Note: the PDK is modified. The flow below ran on IHP SG13G2 with a modified .lib file, in which the cells' delays, pin capacitances and power were randomly rescaled. The results are therefore not those of the original IHP SG13G2. The other PDK files (.lef, .gds, wire RC) are unchanged.

### config.mk
export PLATFORM = ihp-sg13g2
export DESIGN_NAME = queue_sensor_conditioner
export DESIGN_NICKNAME = d
export VERILOG_FILES = /design/src/rtl/queue_sensor_conditioner.sv
export SDC_FILE = /design/constraint.sdc
export NUM_CORES = 1
export LEC_CHECK = 0
export ABC_AREA = 1
export ABC_CLOCK_PERIOD_IN_PS = 1550
export BUFFER_PORTS_ARGS = -buffer_cell sg13g2_buf_1
export CAP_MARGIN = 20
export CORE_AREA = 25 25 88 91
export DETAILED_ROUTE_END_ITERATION = 8
export DIE_AREA = 0 0 113 116
export GPL_ROUTABILITY_DRIVEN = 0
export LIB_FILES = /design/modified/sg13g2_stdcell_typ_1p20V_25C.lib
export PLACE_DENSITY = 0.64
export SLEW_MARGIN = 40
export SYNTH_ARGS = -nofsm -noshare
export SYNTH_HDL_FRONTEND = slang
export SYNTH_SLANG_ARGS = --single-unit
### constraint.sdc
create_clock -name clk -period 1.55 [get_ports clk]
set_input_delay 0.465 -clock clk [delete_from_list [all_inputs] [get_ports clk]]
set_output_delay 0.465 -clock clk [all_outputs]
set_load 0.005 [all_outputs]
### src/rtl/queue_sensor_conditioner.sv
// -----------------------------------------------------------------------------
// queue_sensor_conditioner
//   Front end of the bank-queue counter. It turns the raw entry and exit sensor
//   inputs into clean single-cycle count pulses on the system clock. Each
//   sensor is synchronized, debounced and edge-detected. Simultaneous presses
//   are arbitrated, and any count that would overflow or underflow the queue is
//   blocked using the full/empty flags fed back from the flags stage.
//
//   Ports
//     clk         in   system clock, all state changes on posedge
//     reset       in   asynchronous active-low reset
//     up_raw      in   raw entry sensor (async, may bounce)
//     down_raw    in   raw exit sensor (async, may bounce)
//     full_flag   in   queue full; sampled only in the qualify cycle
//     empty_flag  in   queue empty; sampled only in the qualify cycle
//     up_pulse    out  one-cycle increment request
//     down_pulse  out  one-cycle decrement request
//     reject      out  one-cycle strobe: a qualified press was blocked
//     collide     out  one-cycle strobe: up and down qualified together
//     up_level    out  debounced entry sensor level
//     down_level  out  debounced exit sensor level
// -----------------------------------------------------------------------------

// Per-sensor channel: 2-flop synchronizer, then a debounce FSM that fires
// qualify_o for one cycle (combinationally, on the PRESS_DB -> PRESSED step).
module qsc_sensor_chan #(
    parameter int DEBOUNCE_CYCLES = 16,
    parameter int CNT_W           = 5
) (
    input  logic clk,
    input  logic rst_n,
    input  logic raw_i,
    output logic qualify_o,
    output logic level_o
);
    localparam logic [1:0] IDLE     = 2'd0;
    localparam logic [1:0] PRESS_DB = 2'd1;
    localparam logic [1:0] PRESSED  = 2'd2;
    localparam logic [1:0] REL_DB   = 2'd3;

    // The counter reaches DEBOUNCE_CYCLES on the edge where it was at
    // DEBOUNCE_CYCLES-1 and sees one more stable sample; that edge completes
    // the debounce, so the count never has to hold the terminal value itself.
    localparam logic [CNT_W-1:0] CNT_LAST = CNT_W'(DEBOUNCE_CYCLES - 1);
    localparam logic [CNT_W-1:0] CNT_ONE  = CNT_W'(1);

    logic             s1_q, s2_q;
    logic [1:0]       state_q, state_d;
    logic [CNT_W-1:0] cnt_q, cnt_d;
    logic             level_q;

    always_comb begin
        state_d   = state_q;
        cnt_d     = cnt_q;
        qualify_o = 1'b0;
        case (state_q)
            IDLE: begin
                if (s2_q) begin
                    state_d = PRESS_DB;
                    cnt_d   = CNT_ONE;
                end
            end
            PRESS_DB: begin
                if (!s2_q) begin
                    state_d = IDLE;
                    cnt_d   = '0;
                end else if (cnt_q == CNT_LAST) begin
                    state_d   = PRESSED;
                    cnt_d     = '0;
                    qualify_o = 1'b1;
                end else begin
                    cnt_d = cnt_q + CNT_ONE;
                end
            end
            PRESSED: begin
                if (!s2_q) begin
                    state_d = REL_DB;
                    cnt_d   = CNT_ONE;
                end
            end
            REL_DB: begin
                if (s2_q) begin
                    state_d = PRESSED;
                    cnt_d   = '0;
                end else if (cnt_q == CNT_LAST) begin
                    state_d = IDLE;
                    cnt_d   = '0;
                end else begin
                    cnt_d = cnt_q + CNT_ONE;
                end
            end
            default: begin
                state_d = IDLE;
                cnt_d   = '0;
            end
        endcase
    end

    always_ff @(posedge clk or negedge rst_n) begin
        if (!rst_n) begin
            s1_q    <= 1'b0;
            s2_q    <= 1'b0;
            state_q <= IDLE;
            cnt_q   <= '0;
            level_q <= 1'b0;
        end else begin
            s1_q    <= raw_i;
            s2_q    <= s1_q;
            state_q <= state_d;
            cnt_q   <= cnt_d;
            // PRESSED and REL_DB are the two states with bit 1 set
            level_q <= state_d[1];
        end
    end

    assign level_o = level_q;
endmodule

module queue_sensor_conditioner #(
    parameter int DEBOUNCE_CYCLES = 16,
    parameter int CNT_W           = 5
) (
    input  logic clk,
    input  logic reset,
    input  logic up_raw,
    input  logic down_raw,
    input  logic full_flag,
    input  logic empty_flag,
    output logic up_pulse,
    output logic down_pulse,
    output logic reject,
    output logic collide,
    output logic up_level,
    output logic down_level
);
    // lane 0 = up (entry), lane 1 = down (exit)
    logic [1:0] raw, qual, lvl;
    logic       qu, qd;
    logic       up_q, up_d, dn_q, dn_d, rej_q, rej_d, col_q, col_d;

    assign raw = {down_raw, up_raw};

    qsc_sensor_chan #(
        .DEBOUNCE_CYCLES(DEBOUNCE_CYCLES),
        .CNT_W          (CNT_W)
    ) u_chan [1:0] (
        .clk      (clk),
        .rst_n    (reset),
        .raw_i    (raw),
        .qualify_o(qual),
        .level_o  (lvl)
    );

    assign qu = qual[0];
    assign qd = qual[1];

    // Flags matter only in the qualify cycle. A simultaneous up/down pair
    // cancels out, so neither pulse is sent and only collide is flagged.
    always_comb begin
        col_d = qu & qd;
        up_d  = qu & ~qd & ~full_flag;
        dn_d  = qd & ~qu & ~empty_flag;
        rej_d = (qu & ~qd & full_flag) | (qd & ~qu & empty_flag);
    end

    always_ff @(posedge clk or negedge reset) begin
        if (!reset) begin
            up_q  <= 1'b0;
            dn_q  <= 1'b0;
            rej_q <= 1'b0;
            col_q <= 1'b0;
        end else begin
            up_q  <= up_d;
            dn_q  <= dn_d;
            rej_q <= rej_d;
            col_q <= col_d;
        end
    end

    assign up_pulse   = up_q;
    assign down_pulse = dn_q;
    assign reject     = rej_q;
    assign collide    = col_q;
    assign up_level   = lvl[0];
    assign down_level = lvl[1];
endmodule

### ihp-sg13g2_excerpts/config.mk
# Excerpt of ihp-sg13g2/config.mk
# A value set with ?= is a default, which the design's own settings replace.
export DONT_USE_CELLS += \
sg13g2_lgcp_1 \
sg13g2_sighold \
sg13g2_slgcp_1 \
sg13g2_dfrbp_2
export IO_PLACER_V ?= Metal2
export IO_PLACER_H ?= Metal3
export CORE_MARGIN ?= 17.5
export PLACE_DENSITY ?= 0.65
export MIN_ROUTING_LAYER    ?= Metal2
export MAX_ROUTING_LAYER    ?= Metal5
### ihp-sg13g2_excerpts/tech.lef
# Excerpt of ihp-sg13g2/lef/sg13g2_tech.lef
LAYER Metal2
  TYPE ROUTING ;
  DIRECTION VERTICAL ;
  PITCH 0.48 ;
  WIDTH 0.20 ;
END Metal2
LAYER Metal3
  TYPE ROUTING ;
  DIRECTION HORIZONTAL ;
  PITCH 0.42 ;
  WIDTH 0.20 ;
END Metal3
LAYER Metal4
  TYPE ROUTING ;
  DIRECTION VERTICAL ;
  PITCH 0.48 ;
  WIDTH 0.20 ;
END Metal4
LAYER Metal5
  TYPE ROUTING ;
  DIRECTION HORIZONTAL ;
  PITCH 0.42 ;
  WIDTH 0.20 ;
END Metal5
# Excerpt of ihp-sg13g2/lef/sg13g2_stdcell.lef
SITE CoreSite
  CLASS CORE ;
  SIZE 0.48 BY 3.78 ;
END CoreSite
### ihp-sg13g2_excerpts/setRC.tcl
# Excerpt of ihp-sg13g2/setRC.tcl
# Resistance in kohm and capacitance in pF, per um of wire. Final timing uses extracted values instead.
set_layer_rc -layer Metal2 -resistance 2.53519E-03 -capacitance 1.69121E-04
set_layer_rc -layer Metal3 -resistance 1.54329E-03 -capacitance 1.82832E-04
set_layer_rc -layer Metal4 -resistance 6.31424E-04 -capacitance 1.66454E-04
set_layer_rc -layer Metal5 -resistance 6.84051E-04 -capacitance 8.57431E-05
set_wire_rc -signal -resistance 2.07259E-03 -capacitance 1.73072E-04
set_wire_rc -clock -resistance 2.48603E-03 -capacitance 1.44812E-04
### ihp-sg13g2_excerpts/modified/cells.lib
/* Modified .lib (not the original IHP SG13G2 values) */
/* Excerpt of the modified library that the flow read. Cells: for some kinds of gate, the type with
   the most total area after synthesis (run 1). It also covers part of the worst setup path after
   layout (run 1). Delay tables are given for some arcs of that path, cut to the rows and columns
   near its slews and loads. Of an arc's conditions, only those that set its delay on the path are
   kept. The other tables are samples, cut to their first index points. Other cells, attributes and
   tables are omitted. */
/* /design/modified/sg13g2_stdcell_typ_1p20V_25C.lib (modified) */
library (sg13g2_stdcell_typ_1p20V_25C) {
  delay_model : table_lookup;
  capacitive_load_unit (1,pf);
  leakage_power_unit : "1pW";
  time_unit : "1ns";
  voltage_unit : "1V";
  input_threshold_pct_fall : 50;
  input_threshold_pct_rise : 50;
  nom_voltage : 1.2;
  output_threshold_pct_fall : 50;
  output_threshold_pct_rise : 50;
  slew_lower_threshold_pct_fall : 20;
  slew_lower_threshold_pct_rise : 20;
  slew_upper_threshold_pct_fall : 80;
  slew_upper_threshold_pct_rise : 80;
  power_lut_template (POWER_7x7ds1) {
    variable_1 : input_transition_time;
    variable_2 : total_output_net_capacitance;
  }
  lu_table_template (TIMING_DELAY_7x7ds1) {
    variable_1 : input_net_transition;
    variable_2 : total_output_net_capacitance;
  }
  power_lut_template (passive_POWER_7x1ds1) {
    variable_1 : input_transition_time;
  }
  cell (sg13g2_a21oi_1) {
    area : 9.072;
    cell_leakage_power : 82.4234;
    pin (Y) {
      direction : "output";
      function : "!((A1*A2)+B1)";
      timing () {
        related_pin : "B1";
        timing_sense : negative_unate;
        timing_type : combinational;
        when : "(A1 * !A2)";
        cell_rise (TIMING_DELAY_7x7ds1) {
          index_1 ("0.0186, 0.0966, 0.174");
          index_2 ("0.001, 0.0234");
          values ( \
            "0.0659352, 0.265044", \
            "0.106497, 0.317547", \
            "0.131214, 0.367617" \
          );
        }
      }
    }
    pin (A1) {
      direction : "input";
      capacitance : 0.00421949;
      rise_capacitance : 0.00418029;
      fall_capacitance : 0.00425869;
    }
    pin (A2) {
      direction : "input";
      capacitance : 0.00426929;
      rise_capacitance : 0.00433415;
      fall_capacitance : 0.00420442;
    }
    pin (B1) {
      direction : "input";
      capacitance : 0.00402961;
      rise_capacitance : 0.00412832;
      fall_capacitance : 0.00393091;
    }
  }
  cell (sg13g2_buf_2) {
    area : 9.072;
    pin (X) {
      direction : "output";
      function : "A";
      timing () {
        related_pin : "A";
        timing_sense : positive_unate;
        timing_type : combinational;
        cell_rise (TIMING_DELAY_7x7ds1) {
          index_1 ("0.0966, 0.174, 0.3294");
          index_2 ("0.001, 0.0468");
          values ( \
            "0.137457, 0.242143", \
            "0.173068, 0.279931", \
            "0.224604, 0.337684" \
          );
        }
      }
    }
    pin (A) {
      direction : "input";
      capacitance : 0.00327407;
      rise_capacitance : 0.00332875;
      fall_capacitance : 0.0032194;
    }
  }
  cell (sg13g2_dfrbpq_1) {
    area : 48.9888;
    cell_leakage_power : 336.941;
    pin (Q) {
      direction : "output";
      function : "IQ";
      timing () {
        related_pin : "CLK";
        timing_sense : non_unate;
        timing_type : rising_edge;
        cell_rise (TIMING_DELAY_7x7ds1) {
          index_1 ("0.0186, 0.0966, 0.174");
          index_2 ("0.001, 0.0234");
          values ( \
            "0.251662, 0.356705", \
            "0.312152, 0.41812", \
            "0.353479, 0.459253" \
          );
        }
      }
    }
    pin (CLK) {
      direction : "input";
      capacitance : 0.00340671;
      rise_capacitance : 0.0036523;
      fall_capacitance : 0.00312018;
      internal_power () {
        rise_power (passive_POWER_7x1ds1) {
          index_1 ("0.0186, 0.0966, 0.174");
          values ( \
            "0.0135876, 0.0131124, 0.0131449" \
          );
        }
      }
    }
    pin (D) {
      direction : "input";
      capacitance : 0.00174613;
      rise_capacitance : 0.00173372;
      fall_capacitance : 0.00175856;
    }
    pin (RESET_B) {
      direction : "input";
      capacitance : 0.00625659;
      rise_capacitance : 0.00626881;
      fall_capacitance : 0.00624641;
    }
    ff (IQ,IQN) {
      clear : "RESET_B'";
      clocked_on : "CLK";
      next_state : "D";
    }
  }
  cell (sg13g2_inv_1) {
    area : 5.4432;
    cell_leakage_power : 69.3035;
    pin (Y) {
      direction : "output";
      function : "!(A)";
      timing () {
        related_pin : "A";
        timing_sense : negative_unate;
        timing_type : combinational;
        cell_rise (TIMING_DELAY_7x7ds1) {
          index_1 ("0.0186, 0.0966");
          index_2 ("0.001, 0.0234, 0.039");
          values ( \
            "0.0345487, 0.142627, 0.21527", \
            "0.0669201, 0.213997, 0.289535" \
          );
        }
      }
    }
    pin (A) {
      direction : "input";
      capacitance : 0.00298215;
      rise_capacitance : 0.00303597;
      fall_capacitance : 0.00292834;
    }
  }
  cell (sg13g2_nand2_1) {
    area : 7.2576;
    cell_leakage_power : 60.1217;
    pin (Y) {
      direction : "output";
      function : "!(A*B)";
      internal_power () {
        related_pin : "B";
        rise_power (POWER_7x7ds1) {
          index_1 ("0.0186, 0.0966, 0.174");
          index_2 ("0.001, 0.0234");
          values ( \
            "0.00174552, 0.00187754", \
            "0.00160901, 0.00175573", \
            "0.00171311, 0.00170054" \
          );
        }
      }
    }
    pin (A) {
      direction : "input";
      capacitance : 0.00386715;
      rise_capacitance : 0.00392304;
      fall_capacitance : 0.00381125;
    }
    pin (B) {
      direction : "input";
      capacitance : 0.00399068;
      rise_capacitance : 0.00414868;
      fall_capacitance : 0.00383267;
    }
  }
  cell (sg13g2_nand3_1) {
    area : 9.072;
    pin (Y) {
      direction : "output";
      function : "!(A*B*C)";
      timing () {
        related_pin : "C";
        timing_sense : negative_unate;
        timing_type : combinational;
        cell_fall (TIMING_DELAY_7x7ds1) {
          index_1 ("0.0186, 0.0966, 0.174");
          index_2 ("0.001, 0.0234");
          values ( \
            "0.0845836, 0.284919", \
            "0.122681, 0.331169", \
            "0.147836, 0.370271" \
          );
        }
      }
    }
    pin (A) {
      direction : "input";
      capacitance : 0.00385889;
      rise_capacitance : 0.00390709;
      fall_capacitance : 0.00381069;
    }
    pin (B) {
      direction : "input";
      capacitance : 0.00403272;
      rise_capacitance : 0.00417398;
      fall_capacitance : 0.00389145;
    }
    pin (C) {
      direction : "input";
      capacitance : 0.00399209;
      rise_capacitance : 0.00415434;
      fall_capacitance : 0.00382984;
    }
  }
  cell (sg13g2_nor2_1) {
    area : 7.2576;
    cell_leakage_power : 55.5587;
    pin (Y) {
      direction : "output";
      function : "!(A+B)";
      timing () {
        related_pin : "B";
        timing_sense : negative_unate;
        timing_type : combinational;
        cell_fall (TIMING_DELAY_7x7ds1) {
          index_1 ("0.0186, 0.0966, 0.174");
          index_2 ("0.001, 0.0234");
          values ( \
            "0.0236938, 0.0796398", \
            "0.0466522, 0.129363", \
            "0.0589071, 0.16649" \
          );
        }
      }
      internal_power () {
        related_pin : "B";
        rise_power (POWER_7x7ds1) {
          index_1 ("0.0186, 0.0966");
          index_2 ("0.001, 0.0234");
          values ( \
            "0.00178203, 0.00211535", \
            "0.00171549, 0.00191327" \
          );
        }
      }
    }
    pin (A) {
      direction : "input";
      capacitance : 0.00316231;
      rise_capacitance : 0.00313267;
      fall_capacitance : 0.00319195;
    }
    pin (B) {
      direction : "input";
      capacitance : 0.00303582;
      rise_capacitance : 0.00311248;
      fall_capacitance : 0.00295915;
    }
  }
  cell (sg13g2_o21ai_1) {
    area : 9.072;
    cell_leakage_power : 159.566;
    pin (Y) {
      direction : "output";
      function : "!((A1+A2)*B1)";
      timing () {
        related_pin : "A1";
        timing_sense : negative_unate;
        timing_type : combinational;
        cell_rise (TIMING_DELAY_7x7ds1) {
          index_1 ("0.0186, 0.0966, 0.174");
          index_2 ("0.001, 0.0234");
          values ( \
            "0.114299, 0.382402", \
            "0.163046, 0.437815", \
            "0.194742, 0.485238" \
          );
        }
      }
    }
    pin (A1) {
      direction : "input";
      capacitance : 0.00451788;
      rise_capacitance : 0.004642;
      fall_capacitance : 0.00439375;
    }
    pin (A2) {
      direction : "input";
      capacitance : 0.0044764;
      rise_capacitance : 0.0047269;
      fall_capacitance : 0.0042259;
    }
    pin (B1) {
      direction : "input";
      capacitance : 0.0043009;
      rise_capacitance : 0.00442149;
      fall_capacitance : 0.00418032;
    }
  }
  cell (sg13g2_xnor2_1) {
    area : 14.5152;
    cell_leakage_power : 181.133;
    pin (Y) {
      direction : "output";
      function : "!(A^B)";
      timing () {
        related_pin : "A";
        timing_sense : non_unate;
        timing_type : combinational;
        cell_rise (TIMING_DELAY_7x7ds1) {
          index_1 ("0.0186, 0.0966, 0.174");
          index_2 ("0.001, 0.0234, 0.039");
          values ( \
            "0.0630995, 0.216241, 0.320563", \
            "0.0950478, 0.253556, 0.3583", \
            "0.114895, 0.285786, 0.391434" \
          );
        }
      }
    }
    pin (A) {
      direction : "input";
      capacitance : 0.00742076;
      rise_capacitance : 0.00746457;
      fall_capacitance : 0.00737695;
    }
    pin (B) {
      direction : "input";
      capacitance : 0.00671657;
      rise_capacitance : 0.00674469;
      fall_capacitance : 0.00668845;
    }
  }
}
# results with the modified .lib
* Word level (Yosys, flattened, before mapping)
Index checks and enable logic that the tools add are counted.
** Cells by class
- Add/subtract/negate cells :: 2
- Equality and inequality tests :: 16
- Multiplexer cells :: 32
- Bitwise gates (word level) :: 12
- Reduce and logical (&&, ||, !) cells :: 6
** Operator list (number)
- $mux 5 :: 10
- $pmux 5 s4 :: 2
- $mux 2 :: 12
- $pmux 2 s4 :: 2
- $add 5x1->5 const B :: 2
- $eq 5x4->1 const B :: 2
- $eq 2x2->1 const B :: 4
- $reduce_and 4->1 :: 2
- $and 1x1->1 :: 7
- $mux 1 :: 6
- $ne 3x1->1 const B :: 2
- $ne 3x3->1 const B :: 2
- $eq 2x1->1 const B :: 2
- $logic_not 2->1 :: 2
- $ne 2x1->1 const B :: 2
- $ne 2x2->1 const B :: 2
- $not 1->1 :: 4
- $reduce_and 2->1 :: 2
- $or 1x1->1 :: 1
** Storage, ports and cells
- Bits in registers :: 22
- Input bits :: 6
- Output and inout port bits :: 6

* Logic depth before layout (Yosys ltp)
Gate-level depths: netlist (run 1).
- Word-level depth :: 8
- Gate-level depth with buffers :: 7

* Cells and area by module
A second synthesis (run 1) with hierarchy kept.
** Second synthesis, totals
- Cells, all modules :: 105
- Area total of the unflattened synthesis :: 1801.7 um^2
** Modules (own cells, without submodules)
- qsc_sensor_chan :: times used 2, cells each 45, area each 747.5 um^2, seq. area each 440.9 um^2
- queue_sensor_conditioner :: times used 1, cells each 15, area each 306.6 um^2, seq. area each 196.0 um^2

* Least setup slack after synthesis (run 1)
Ideal clock, no wire load.
- Kind :: flip-flop to flip-flop
- Start :: register u_chan[0].cnt_q[0]
- End :: register rej_q (netlist: reject)
- Setup time :: 0.193 ns
- Arrival :: 1.159 ns
- Data required time :: 1.357 ns
- Slack :: 0.198 ns
- Stages on the path, launching flop included :: 7
- Buffers on the path :: 0
- Period minus slack after synthesis :: 1.352 ns
- Cell sequence :: dfrbpq_1 nand3_1 nor3_2 nand2_2 nor3_2 nor2_1 inv_1
** On the way
- Cells in the longest elaborated chain, start to end :: 8
** Ends and longest elaborated chain
- start, declared :: RTL line 49 : logic [CNT_W-1:0] cnt_q, cnt_d;
- start signal, assigned :: RTL line 110 : cnt_q <= cnt_d;
- $eq 5x4->1 * :: RTL line 67 : end else if (cnt_q == CNT_LAST) begin
- $mux 1 * :: RTL line 67
- $mux 1 * :: RTL line 64 : if (!s2_q) begin
- $mux 1 * :: RTL line 56 : case (state_q)
- $not 1->1 :: RTL line 163 : rej_d = (qu & ~qd & full_flag) | (qd & ~qu & empty_flag);
- $and 1x1->1 (2 in a row) :: RTL line 163
- $or 1x1->1 * :: RTL line 163
- via rej_d :: RTL line 139 : logic up_q, up_d, dn_q, dn_d, rej_q, rej_d, col_q, col_d;
- end signal, assigned :: RTL line 175 : rej_q <= rej_d;
- end, declared :: RTL line 139
The timed path passes the listed nets; every way through them passes the cells marked *.
A chain may end at the register's enable or synchronous reset.

* Worst setup path after layout (run 1)
- Start :: register u_chan[0].cnt_q[2]
- End :: register u_chan[0].state_q[1]
** On the way
- Cells in the longest elaborated chain, start to end :: 3
** Ends and longest elaborated chain
- $eq 5x4->1 * :: RTL line 67, 85
- $ne 3x1->1 (no line) / $ne 3x3->1 (equally long branches)
- $reduce_and 4->1 (no line) *
- end signal, assigned :: RTL line 109 : state_q <= state_d;
- end, declared :: RTL line 48 : logic [1:0] state_q, state_d;
Every way passes the cells marked *; elsewhere a longest branch is shown, timed or not.

* Use of the excerpt's cells after synthesis (run 1)
** Instances and area
- dfrbpq_1 :: number 22, area 1077.8 um^2
- nand2_1 :: number 16, area 116.1 um^2
- nor2_1 :: number 15, area 108.9 um^2
- inv_1 :: number 19, area 103.4 um^2
- a21oi_1 :: number 7, area 63.5 um^2
- nand3_1 :: number 4, area 36.3 um^2
- xnor2_1 :: number 2, area 29.0 um^2
- o21ai_1 :: number 2, area 18.1 um^2
- types not in the excerpt (8) :: number 14, area 174.1 um^2
- all cells :: number 101, area 1727.2 um^2

* Slew, load and delay along the final worst setup path (run 1)
With extracted wires. A load is pins plus wire; the timer also models wire resistance, so a delay can differ from the table's value at that load.
** Start of the path
- Kind :: flip-flop to flip-flop
- Clock arrival at the launching flip-flop :: 0.3261 ns
** Arc by arc
- dfrbpq_1 :: timing arc CLK -> Q, edge in and out rise -> rise, input wire delay 0.0000 ns, slew at the input 0.1013 ns, fanout 3, load capacitance 0.0149 pF, arc delay 0.3803 ns
- nand3_1 :: timing arc C -> Y, edge in and out rise -> fall, input wire delay 0.0002 ns, slew at the input 0.1110 ns, fanout 4, load capacitance 0.0199 pF, arc delay 0.3053 ns
- nor3_2 :: timing arc B -> Y, edge in and out fall -> rise, input wire delay 0.0002 ns, slew at the input 0.2751 ns, fanout 2, load capacitance 0.0136 pF, arc delay 0.1967 ns
- buf_2 :: timing arc A -> X, edge in and out rise -> rise, input wire delay 0.0000 ns, slew at the input 0.1535 ns, fanout 3, load capacitance 0.0138 pF, arc delay 0.1933 ns
- nor2_1 :: timing arc B -> Y, edge in and out rise -> fall, input wire delay 0.0002 ns, slew at the input 0.0638 ns, fanout 1, load capacitance 0.0042 pF, arc delay 0.0473 ns
- a21oi_1 :: timing arc B1 -> Y, edge in and out fall -> rise, input wire delay 0.0000 ns, slew at the input 0.0505 ns, fanout 1, load capacitance 0.0038 pF, arc delay 0.1083 ns
** At the end point
- Arrival :: 1.5580 ns
- Data required time :: 1.6715 ns
- Slack :: 0.1135 ns

# results with the modified .lib
==> results of run 1 <==
[state kept, by name, summed over array words and instances, names as in the netlist]
| signal | count |
|---|---|
| collide | 1 |
| down_pulse | 1 |
| reject | 1 |
| u_chan.cnt_q | 10 |
| u_chan.s1_q | 2 |
| u_chan.s2_q | 2 |
| u_chan.state_q | 4 |
| up_pulse | 1 |
[stage by stage]
step | util, % | instance area, µm² | power [mW]
after detailed placement | 46.83 | 1878 | 1.052
after CTS | 48.42 | 1941 | 1.253
after floorplan | - | 1727 | 1.023
after global placement | 46.83 | 1878 | 1.048
final | 49.59 | 1989 | 1.255
after global routing | 49.59 | 1989 | 1.293
[worst max-delay path: stages (launching register included)]
cell and delay [ns]:
dfrbpq_1 0.38, nand3_1 0.31, nor3_2 0.20, buf_2 0.19
nor2_1 0.05, a21oi_1 0.11
[power by group through the flow]
| stage | sequential (mW) | clock (mW) | combinational (mW) |
|---|---|---|---|
| global route | 0.971 | 0.253 | 0.0687 |
| global placement | 0.994 | 0 | 0.0542 |
| detailed placement | 0.995 | 0 | 0.0564 |
| floorplan | 0.995 | 0 | 0.0279 |
| CTS | 0.969 | 0.227 | 0.0565 |
| finish | 0.970 | 0.223 | 0.0611 |
[worst paths after layout]
kind,startpoint,to,cells past startpoint
max in group asynchronous,reset,down_pulse$_DFF_PN0_,3
setup / recovery,u_chan[0].cnt_q[2]$_DFFE_PN0P_,u_chan[0].state_q[1]$_DFFE_PN0P_,5
hold reg to reg,u_chan[0].s1_q$_DFF_PN0_,u_chan[0].s2_q$_DFF_PN0_,0
setup reg to reg,u_chan[0].cnt_q[2]$_DFFE_PN0P_,u_chan[0].state_q[1]$_DFFE_PN0P_,5
min in group asynchronous,reset,u_chan[1].s1_q$_DFF_PN0_,2
hold / removal,down_raw,u_chan[1].s1_q$_DFF_PN0_,1
[cells by family (layout without fill, tap and decap cells)]
logic type / Yosys count / in the layout / synth area share [%]
AND/OR/NAND/NOR: 45 / 45 / 22.27
XOR/XNOR: 4 / 4 / 3.361
flip-flops: 22 / 22 / 62.40
AO/OA/AOI/OAI: 11 / 11 / 5.983
buffers and inverters: 19 / 47 / 5.988
[synth_stat cells]
| library cell | count | area share (%) |
|---|---|---|
| nor3_2 | 2 | 1.9 |
| nor4_2 | 1 | 1.3 |
| o21ai_1 | 2 | 1.1 |
| inv_1 | 19 | 6.0 |
| dfrbpq_1 | 22 | 62 |
| nand2_1 | 16 | 6.7 |
| xnor2_1 | 2 | 1.7 |
| nand3_1 | 4 | 2.1 |
| a22oi_1 | 2 | 1.3 |
| nor2_1 | 15 | 6.3 |
| a21oi_1 | 7 | 3.7 |
| xor2_1 | 2 | 1.7 |
| nand2b_1 | 1 | 0.53 |
| nor4_1 | 2 | 1.3 |
| nand2_2 | 1 | 0.63 |
| nor3_1 | 3 | 1.6 |
[routing by layer]
| metal | vias up | global-route usage (%) |
|---|---|---|
| Metal5 | - | 0 |
| Metal4 | 0 | 0 |
| Metal3 | 4 | 5.683 |
| Metal2 | 290 | 5.591 |
| Metal1 | 392 | - |
[repair_timing]
action                                  4_1_cts  5_1_grt
setup buffers                                 0        5
endpoints found under the setup margin        0        8
hold endpoints to repair                      0        0
resized for setup                             0        4
[cell type report]
type	instances	area (µm²)	area share, %
Clock buffer	7	63.50	3.193
Inverter	19	103.4	5.201
Multi-Input combinational cell	60	549.8	27.65
Sequential cell	22	1083	54.47
Timing Repair Buffer	21	188.7	9.489
==> results.tsv, run 1 <==
metric	value	unit
outcome	finished, final reports clean	
Comb power frac	4.9	%
Die W	113	µm
Setup TNS Final	0	ns
Die Area	13110	µm²
mean routed wirelength per cell	18.48	µm
Clk pwr share	17.8	%
dpl hpwl	1872	µm
Metal2 WL	1069	µm
vias per cell	5.318	
Setup-failing EPs final	0	
nets	135	
io pins	12	
Pre-antenna DRT Iters	4	
vias in the first global route	701	
TAP cells	0	
Non-Filler Instances	129	
Row Count	17	
number of H-tree levels	2	
post-synthesis area per instance	17.10	µm²
TritonCTS Sinks	22	
internal power	1.069	mW
reg2reg setup slack	0.11	ns
sequential area share after synthesis	62.40	%
Metal3 routed WL	1287	µm
Sw Ratio	14.78	%
initial DRC count	28	
type of the worst setup path	register to register	
headroom to the max-slew limit	87.91	%
WHS	0.2328	ns
CTS tree	done	
most frequent cells in the layout	inv_1 (19), dfrbpq_1 (19), buf_1 (17), nand2_1 (15), nor2_1 (15)	
DP Worst Slack	0.08839	ns
Seq pwr share	77.4	%
crit path launch type	register	
Syn Inst Count	101	
filler cell count	242	
Worst VDD drop	3.731	mV
max capacitance violation total	0	
post-route minimum period	1.436	ns
Skew-Pair Late Insertion Delay	0.33	ns
Netlist cell types	16	
CTS root buf	buf_2	
CP required	1.67	ns
final max-slew violation count	0	
slack of the critical path	0.1135	ns
routed wire length	2384	µm
Hold Path Class	input port to register	
Clock Path Buffers	2	
CTS buffer count	5	
Residual DRC	0	
crit end category	register	
routed vias	686	
top sig layer	Metal4	
Port-buffer cells	11	
clock-pin slew on the worst setup and hold paths	0.11	ns
Die Ht	116	µm
crit share post-route	92.67	%
largest net degree at the start of global routing	9	
number of synthesized register bits	22	
syn nets	107	
Hold Fails Final Rpt	0	
hold-fix buffers at CTS	0	
worst-margin pin slew	0.3031	ns
GRT overflow	0	
unrepaired setup endpoints after global routing	false	
gr usage total	2.834	%
Max Freq	0.6962	GHz
switching pwr	0.1854	mW
Cell Pwr Density	630.9	nW/µm²
wire length on Metal4	26	µm
Worst Path Arrival	1.56	ns
Leakage Power	91.73	nW
Clock Skew	0.008545	ns
Post-Synthesis Cell Area	1727	µm²
final antenna-violating net count	0	
Initial Util	43.08	%
area delta synth->final	15.13	%
# placed instances	117	
first-pass GRT wire length	3916	µm
initial antenna violation count	0	
# diodes	0	
core area	4010	µm²
share of cells above drive strength 1	14.73	%
synth warn	1	
max-fanout violation count	0	
crit path max fanout	4	
Note: power is estimated with default switching activity, not from simulation.
==> inputs of run 2 (changes only) <==
- CTS_BUF_LIST: not set -> sg13g2_buf_4 sg13g2_buf_8 sg13g2_buf_16
# results with the modified .lib
==> results.tsv, run 2 (synthesis results as in run 1) <==
metric	value	unit	change
hold path start	down_raw		
TritonCTS Sinks	22		unchanged
CTS tree	done		
post-route minimum period	1.426	ns	-0.01035 ns
Die W	113	µm	unchanged
Hold Path Class	input port to register		
CTS root buf	buf_4		
worst-margin pin slew	0.2993	ns	-0.003772 ns
mean routed wirelength per cell	18.56	µm	+0.41%
Leakage Power	92.89	nW	+1.3%
Max Freq	0.7012	GHz	+0.73%
slack of the critical path	0.1239	ns	+0.01035 ns
Metal2 WL	1091	µm	+2.1%
Skew-Pair Late Insertion Delay	0.31	ns	-0.02 ns
outcome	finished, final reports clean		
Die Area	13110	µm²	unchanged
Pre-antenna DRT Iters	4		unchanged
number of H-tree levels	2		unchanged
type of the worst setup path	register to register		
RR Endpoint	u_chan[0].state_q[1]$_DFFE_PN0P_		
cell family with most CP delay	simple AND/OR/NAND/NOR gates		
crit share post-route	92.01	%	-0.67 points
R2R depth	5		unchanged
most frequent cells in the layout	inv_1 (21), dfrbpq_1 (20), nand2_1 (15), nor2_1 (15), buf_1 (15)		
Non-Filler Instances	126		-2.3%
Clock Path Buffers	2		unchanged
Residual DRC	0		unchanged
slowest CP cell	dfrbpq_1		
GRT overflow	0		unchanged
gr usage total	2.818	%	-0.016 points
commonest non-fill, non-tap cell in the layout	inv_1		
Initial Util	43.08	%	unchanged
routed wire length	2338	µm	-1.9%
dpl hpwl	1872	µm	unchanged
io pins	12		unchanged
first-pass GRT wire length	3924	µm	+0.20%
final antenna-violating net count	0		unchanged
Regs by FF count	u_chan.cnt_q x10, u_chan.state_q x4		
routed vias	685		-0.15%
Die Ht	116	µm	unchanged
hold-fix buffers at CTS	0		unchanged
Metal3 routed WL	1235	µm	-4.0%
wire length on Metal4	11	µm	-58%
overall power	1.294	mW	+3.2%
unrepaired setup endpoints after global routing	true		
share of cells above drive strength 1	11.90	%	-2.8 points
Top reg by flops	u_chan.cnt_q		
Worst Path Arrival	1.52	ns	-0.04 ns
WHS	0.2756	ns	+0.04280 ns
Hold Fails Final Rpt	0		unchanged
# placed instances	117		unchanged
nets	132		-2.2%
crit end category	register		
filler cell count	238		-1.7%
Largest register FFs	10		unchanged
initial antenna violation count	0		unchanged
Post-DP Area	1878	µm²	unchanged
clock-pin slew on the worst setup and hold paths	0.07	ns	-0.04 ns
final max-slew violation count	0		unchanged
headroom to the max-slew limit	88.06	%	+0.15 points
CP required	1.64	ns	-0.03 ns
core area	4010	µm²	unchanged
vias in the first global route	700		-0.14%
reg2reg setup slack	0.12	ns	about the same
TAP cells	0		unchanged
CTS buffer count	5		unchanged
crit path launch type	register		
vias per cell	5.437		+2.2%
# diodes	0		unchanged
beginning of the worst register-to-register path	u_chan[0].cnt_q[2]$_DFFE_PN0P_		
initial DRC count	26		-7.1%
Port-buffer cells	11		unchanged
Cell Pwr Density	652.5	nW/µm²	+3.4%
CP cell instances	nand3_1, nor3_2, buf_1, nor2_1, a21oi_1		
largest net degree at the start of global routing	9		unchanged
crit path max fanout	4		unchanged
max capacitance violation total	0		unchanged
CP bufs+invs	1		unchanged
WHS Endpoint	u_chan[1].s1_q$_DFF_PN0_		
max-fanout violation count	0		unchanged
Worst VDD drop	3.701	mV	-0.81%
Clock Skew	0.003366	ns	-0.005179 ns
CP peak stage delay	0.35	ns	-0.03 ns
final design area excluding fillers	1983	µm²	-0.27%
DP Worst Slack	0.08839	ns	unchanged
worst hold path depth	1		unchanged
Setup-failing EPs final	0		unchanged
Row Count	17		unchanged
area delta synth->final	14.81	%	
==> run 2: through the flow <==
step	TNS, ns	util (%)
after floorplan	0	-
after CTS	0	48.91
after detailed placement	0	46.83
final	0	49.46
after global routing	-0.02241	49.46
after global placement	0	46.83
==> run 2: how the worst max path moves through the flow <==
stage,from,endpoint,slack (ns),depth (start not counted)
2_1_floorplan,u_chan[0].cnt_q[0]$_DFFE_PN0P_,reject$_DFF_PN0_,0.20,6
3_3_place_gp,u_chan[1].cnt_q[0]$_DFFE_PN0P_,reject$_DFF_PN0_,0.13,6
3_5_place_dp,u_chan[1].cnt_q[0]$_DFFE_PN0P_,reject$_DFF_PN0_,0.09,6
4_1_cts,u_chan[1].cnt_q[0]$_DFFE_PN0P_,reject$_DFF_PN0_,0.04,6
5_1_grt,u_chan[1].cnt_q[1]$_DFFE_PN0P_,reject$_DFF_PN0_,-0.02,6
6_report,u_chan[0].cnt_q[2]$_DFFE_PN0P_,u_chan[0].state_q[1]$_DFFE_PN0P_,0.12,5
==> run 2: layout make-up <==
| cell class | instances | area (µm²) | area share (%) |
|---|---|---|---|
| flip-flops and latches | 22 | 1081 | 54.53 |
| clock inverters | 2 | 10.89 | 0.5489 |
| repair buffers | 18 | 165.1 | 8.326 |
| clock buffers | 5 | 72.58 | 3.660 |
| inverters | 19 | 103.4 | 5.215 |
| multi-input cells | 60 | 549.8 | 27.72 |
==> run 2: report_power, final <==
part	switching [mW]	internal [mW]
clock network	0.135	0.123
registers	0.0150	0.965
logic	0.0354	0.0208
==> run 2: layer usage <==
metal / vias up / part of all wire (%) / track usage, %
Metal1: 389 / - / -
Metal2: 292 / 47 / 6.013
Metal3: 4 / 53 / 5.291
Metal4: 0 / 0.47 / 0
Metal5: - / 0 / 0
==> run 2: repair_timing <==
action,4_1_cts,5_1_grt
resized for setup,0,3
setup endpoints to repair,0,8
setup buffers,0,2
endpoints found under the hold margin,0,0
==> inputs of run 3 (changes only) <==
- CAP_MARGIN: 20 -> not set
- PLACE_DENSITY: 0.64 -> 0.65
# results with the modified .lib
==> results.tsv, run 3 (synthesis results as in run 1) <==
metric	value	unit	change
outcome	finished, final reports clean		
R2R depth	6		+1
Sw Ratio	14.38	%	+0.026 points
share of cells above drive strength 1	14.29	%	+2.4 points
core area	4010	µm²	unchanged
final core occ	49.00	%	-0.45 points
Worst Path Arrival	1.50	ns	-0.02 ns
Hold Fails Final Rpt	0		unchanged
Setup-failing EPs final	0		unchanged
Initial Util	43.08	%	unchanged
max capacitance violation total	0		unchanged
type of the worst setup path	register to register		
CP required	1.64	ns	about the same
Largest register FFs	10		unchanged
CTS root buf	buf_4		
mean routed wirelength per cell	18.46	µm	-0.51%
TAP cells	0		unchanged
clock-pin slew on the worst setup and hold paths	0.07	ns	about the same
beginning of the worst register-to-register path	u_chan[0].cnt_q[1]$_DFFE_PN0P_		
vias per cell	5.206		-4.2%
commonest non-fill, non-tap cell in the layout	inv_1		
routed wire length	2326	µm	-0.51%
internal power	1.105	mW	-0.32%
gr usage total	2.802	%	-0.016 points
DP Worst Slack	0.05134	ns	-0.03705 ns
Hold Path Class	input port to register		
CP cell instances	nand3_1, buf_4, nor3_2, buf_2, nor2_1, a21oi_1		
Skew-Pair Late Insertion Delay	0.30	ns	about the same
Clock Skew	0.008549	ns	+0.005184 ns
Die Area	13110	µm²	unchanged
nets	132		unchanged
initial DRC count	28		+7.7%
# diodes	0		unchanged
Die W	113	µm	unchanged
max-fanout violation count	0		unchanged
CTS tree	done		
Non-Filler Instances	126		unchanged
# placed instances	116		-0.85%
CTS buffer count	5		unchanged
TritonCTS Sinks	22		unchanged
crit path from	u_chan[0].cnt_q[1]$_DFFE_PN0P_		
crit share post-route	90.72	%	-1.3 points
GRT overflow	0		unchanged
Port-buffer cells	11		unchanged
Top reg by flops	u_chan.cnt_q		
final antenna-violating net count	0		unchanged
initial antenna violation count	0		unchanged
dpl hpwl	1834	µm	-2.0%
Row Count	17		unchanged
switching pwr	0.1856	mW	-0.11%
Pre-antenna DRT Iters	4		unchanged
post-route minimum period	1.406	ns	-0.01991 ns
hold-fix buffers at CTS	0		unchanged
Regs by FF count	u_chan.cnt_q x10, u_chan.state_q x4		
slack of the critical path	0.1438	ns	+0.01991 ns
Clock Path Buffers	2		unchanged
routed vias	656		-4.2%
Setup TNS Final	0	ns	unchanged
Clk pwr share	20.1	%	+0.2 points
worst hold path depth	1		unchanged
Seq pwr share	75.9	%	+0.2 points
final design area excluding fillers	1965	µm²	-0.91%
io pins	12		unchanged
Max Freq	0.7111	GHz	+1.4%
Post-DP Area	1840	µm²	-2.0%
vias in the first global route	703		+0.43%
most frequent cells in the layout	inv_1 (20), dfrbpq_1 (19), nand2_1 (15), nor2_1 (15), buf_1 (14)		
area delta synth->final	13.76	%	
filler cell count	222		-6.7%
Sequential cell area	1083	µm²	+0.17%
Worst VDD drop	3.104	mV	-16%
hold path start	up_raw		
CP peak stage delay	0.37	ns	+0.02 ns
crit end category	register		
largest net degree at the start of global routing	9		unchanged
Die Ht	116	µm	unchanged
Comb power frac	3.9	%	-0.4 points
crit path launch type	register		
first-pass GRT wire length	3931	µm	+0.18%
unrepaired setup endpoints after global routing	false		
headroom to the max-slew limit	88.57	%	+0.51 points
final max-slew violation count	0		unchanged
slowest CP cell	dfrbpq_2		
number of H-tree levels	2		unchanged
area of the multi-input gates	549.8	µm²	unchanged
Leakage Power	95.75	nW	+3.1%
crit path max fanout	4		unchanged
worst-margin pin slew	0.2866	ns	-0.01271 ns
Residual DRC	0		unchanged
Cell Pwr Density	656.7	nW/µm²	+0.63%
[run 3: final timing paths]
path	slack, ns	to
min in group asynchronous	0.59	u_chan[1].cnt_q[3]$_DFFE_PN0P_
min	0.28	u_chan[0].s1_q$_DFF_PN0_
max	0.14	u_chan[0].state_q[1]$_DFFE_PN0P_
max in group asynchronous	0.60	u_chan[0].cnt_q[3]$_DFFE_PN0P_
max reg2reg	0.14	u_chan[0].state_q[1]$_DFFE_PN0P_
min reg2reg	0.34	u_chan[0].s2_q$_DFF_PN0_
[run 3: routing by layer]
metal | routed length [µm] | GRT usage, % | up-vias
Metal5 | 0 | 0 | -
Metal1 | - | - | 386
Metal3 | 1096 | 5.011 | 9
Metal2 | 1181 | 6.294 | 261
Metal4 | 49 | 0 | 0
[run 3: timing repair]
action / in CTS / in global routing
gates resized for setup: 0 / 5
setup endpoints to repair: 0 / 7
setup buffers: 0 / 3
[run 3: worst max-delay path, delay by kind of cell (launching register included)]
family,cells,cell delay [ns]
DFF,1,0.37
and+or+nand+nor,3,0.36
buffers and inverters,2,0.36
AOI/OAI and AO/OA,1,0.11
[run 3: metrics by stage]
step / hold WS, ns / power (mW)
6_report: 0.2771 / 1.290
5_1_grt: 0.2480 / 1.330
4_1_cts: 0.2631 / 1.296
3_5_place_dp: 0.3081 / 1.045
3_3_place_gp: 0.3051 / 1.043
2_1_floorplan: 0.3025 / 1.023
[run 3: area by class of cell]
type / instances / area share [%]
timing repair buffer: 18 / 7.295
multi-input combinational: 60 / 27.98
clock inverter: 2 / 0.5540
sequential: 22 / 55.12
inverter: 19 / 5.355
clock buffer: 5 / 3.693
[run 3: power by group through the flow]
stage / clock network (mW) / logic, mW / registers (mW)
2_1_floorplan: 0 / 0.0279 / 0.995
3_3_place_gp: 0 / 0.0489 / 0.994
3_5_place_dp: 0 / 0.0503 / 0.995
4_1_cts: 0.269 / 0.0506 / 0.977
5_1_grt: 0.292 / 0.0575 / 0.980
6_report: 0.260 / 0.0507 / 0.980
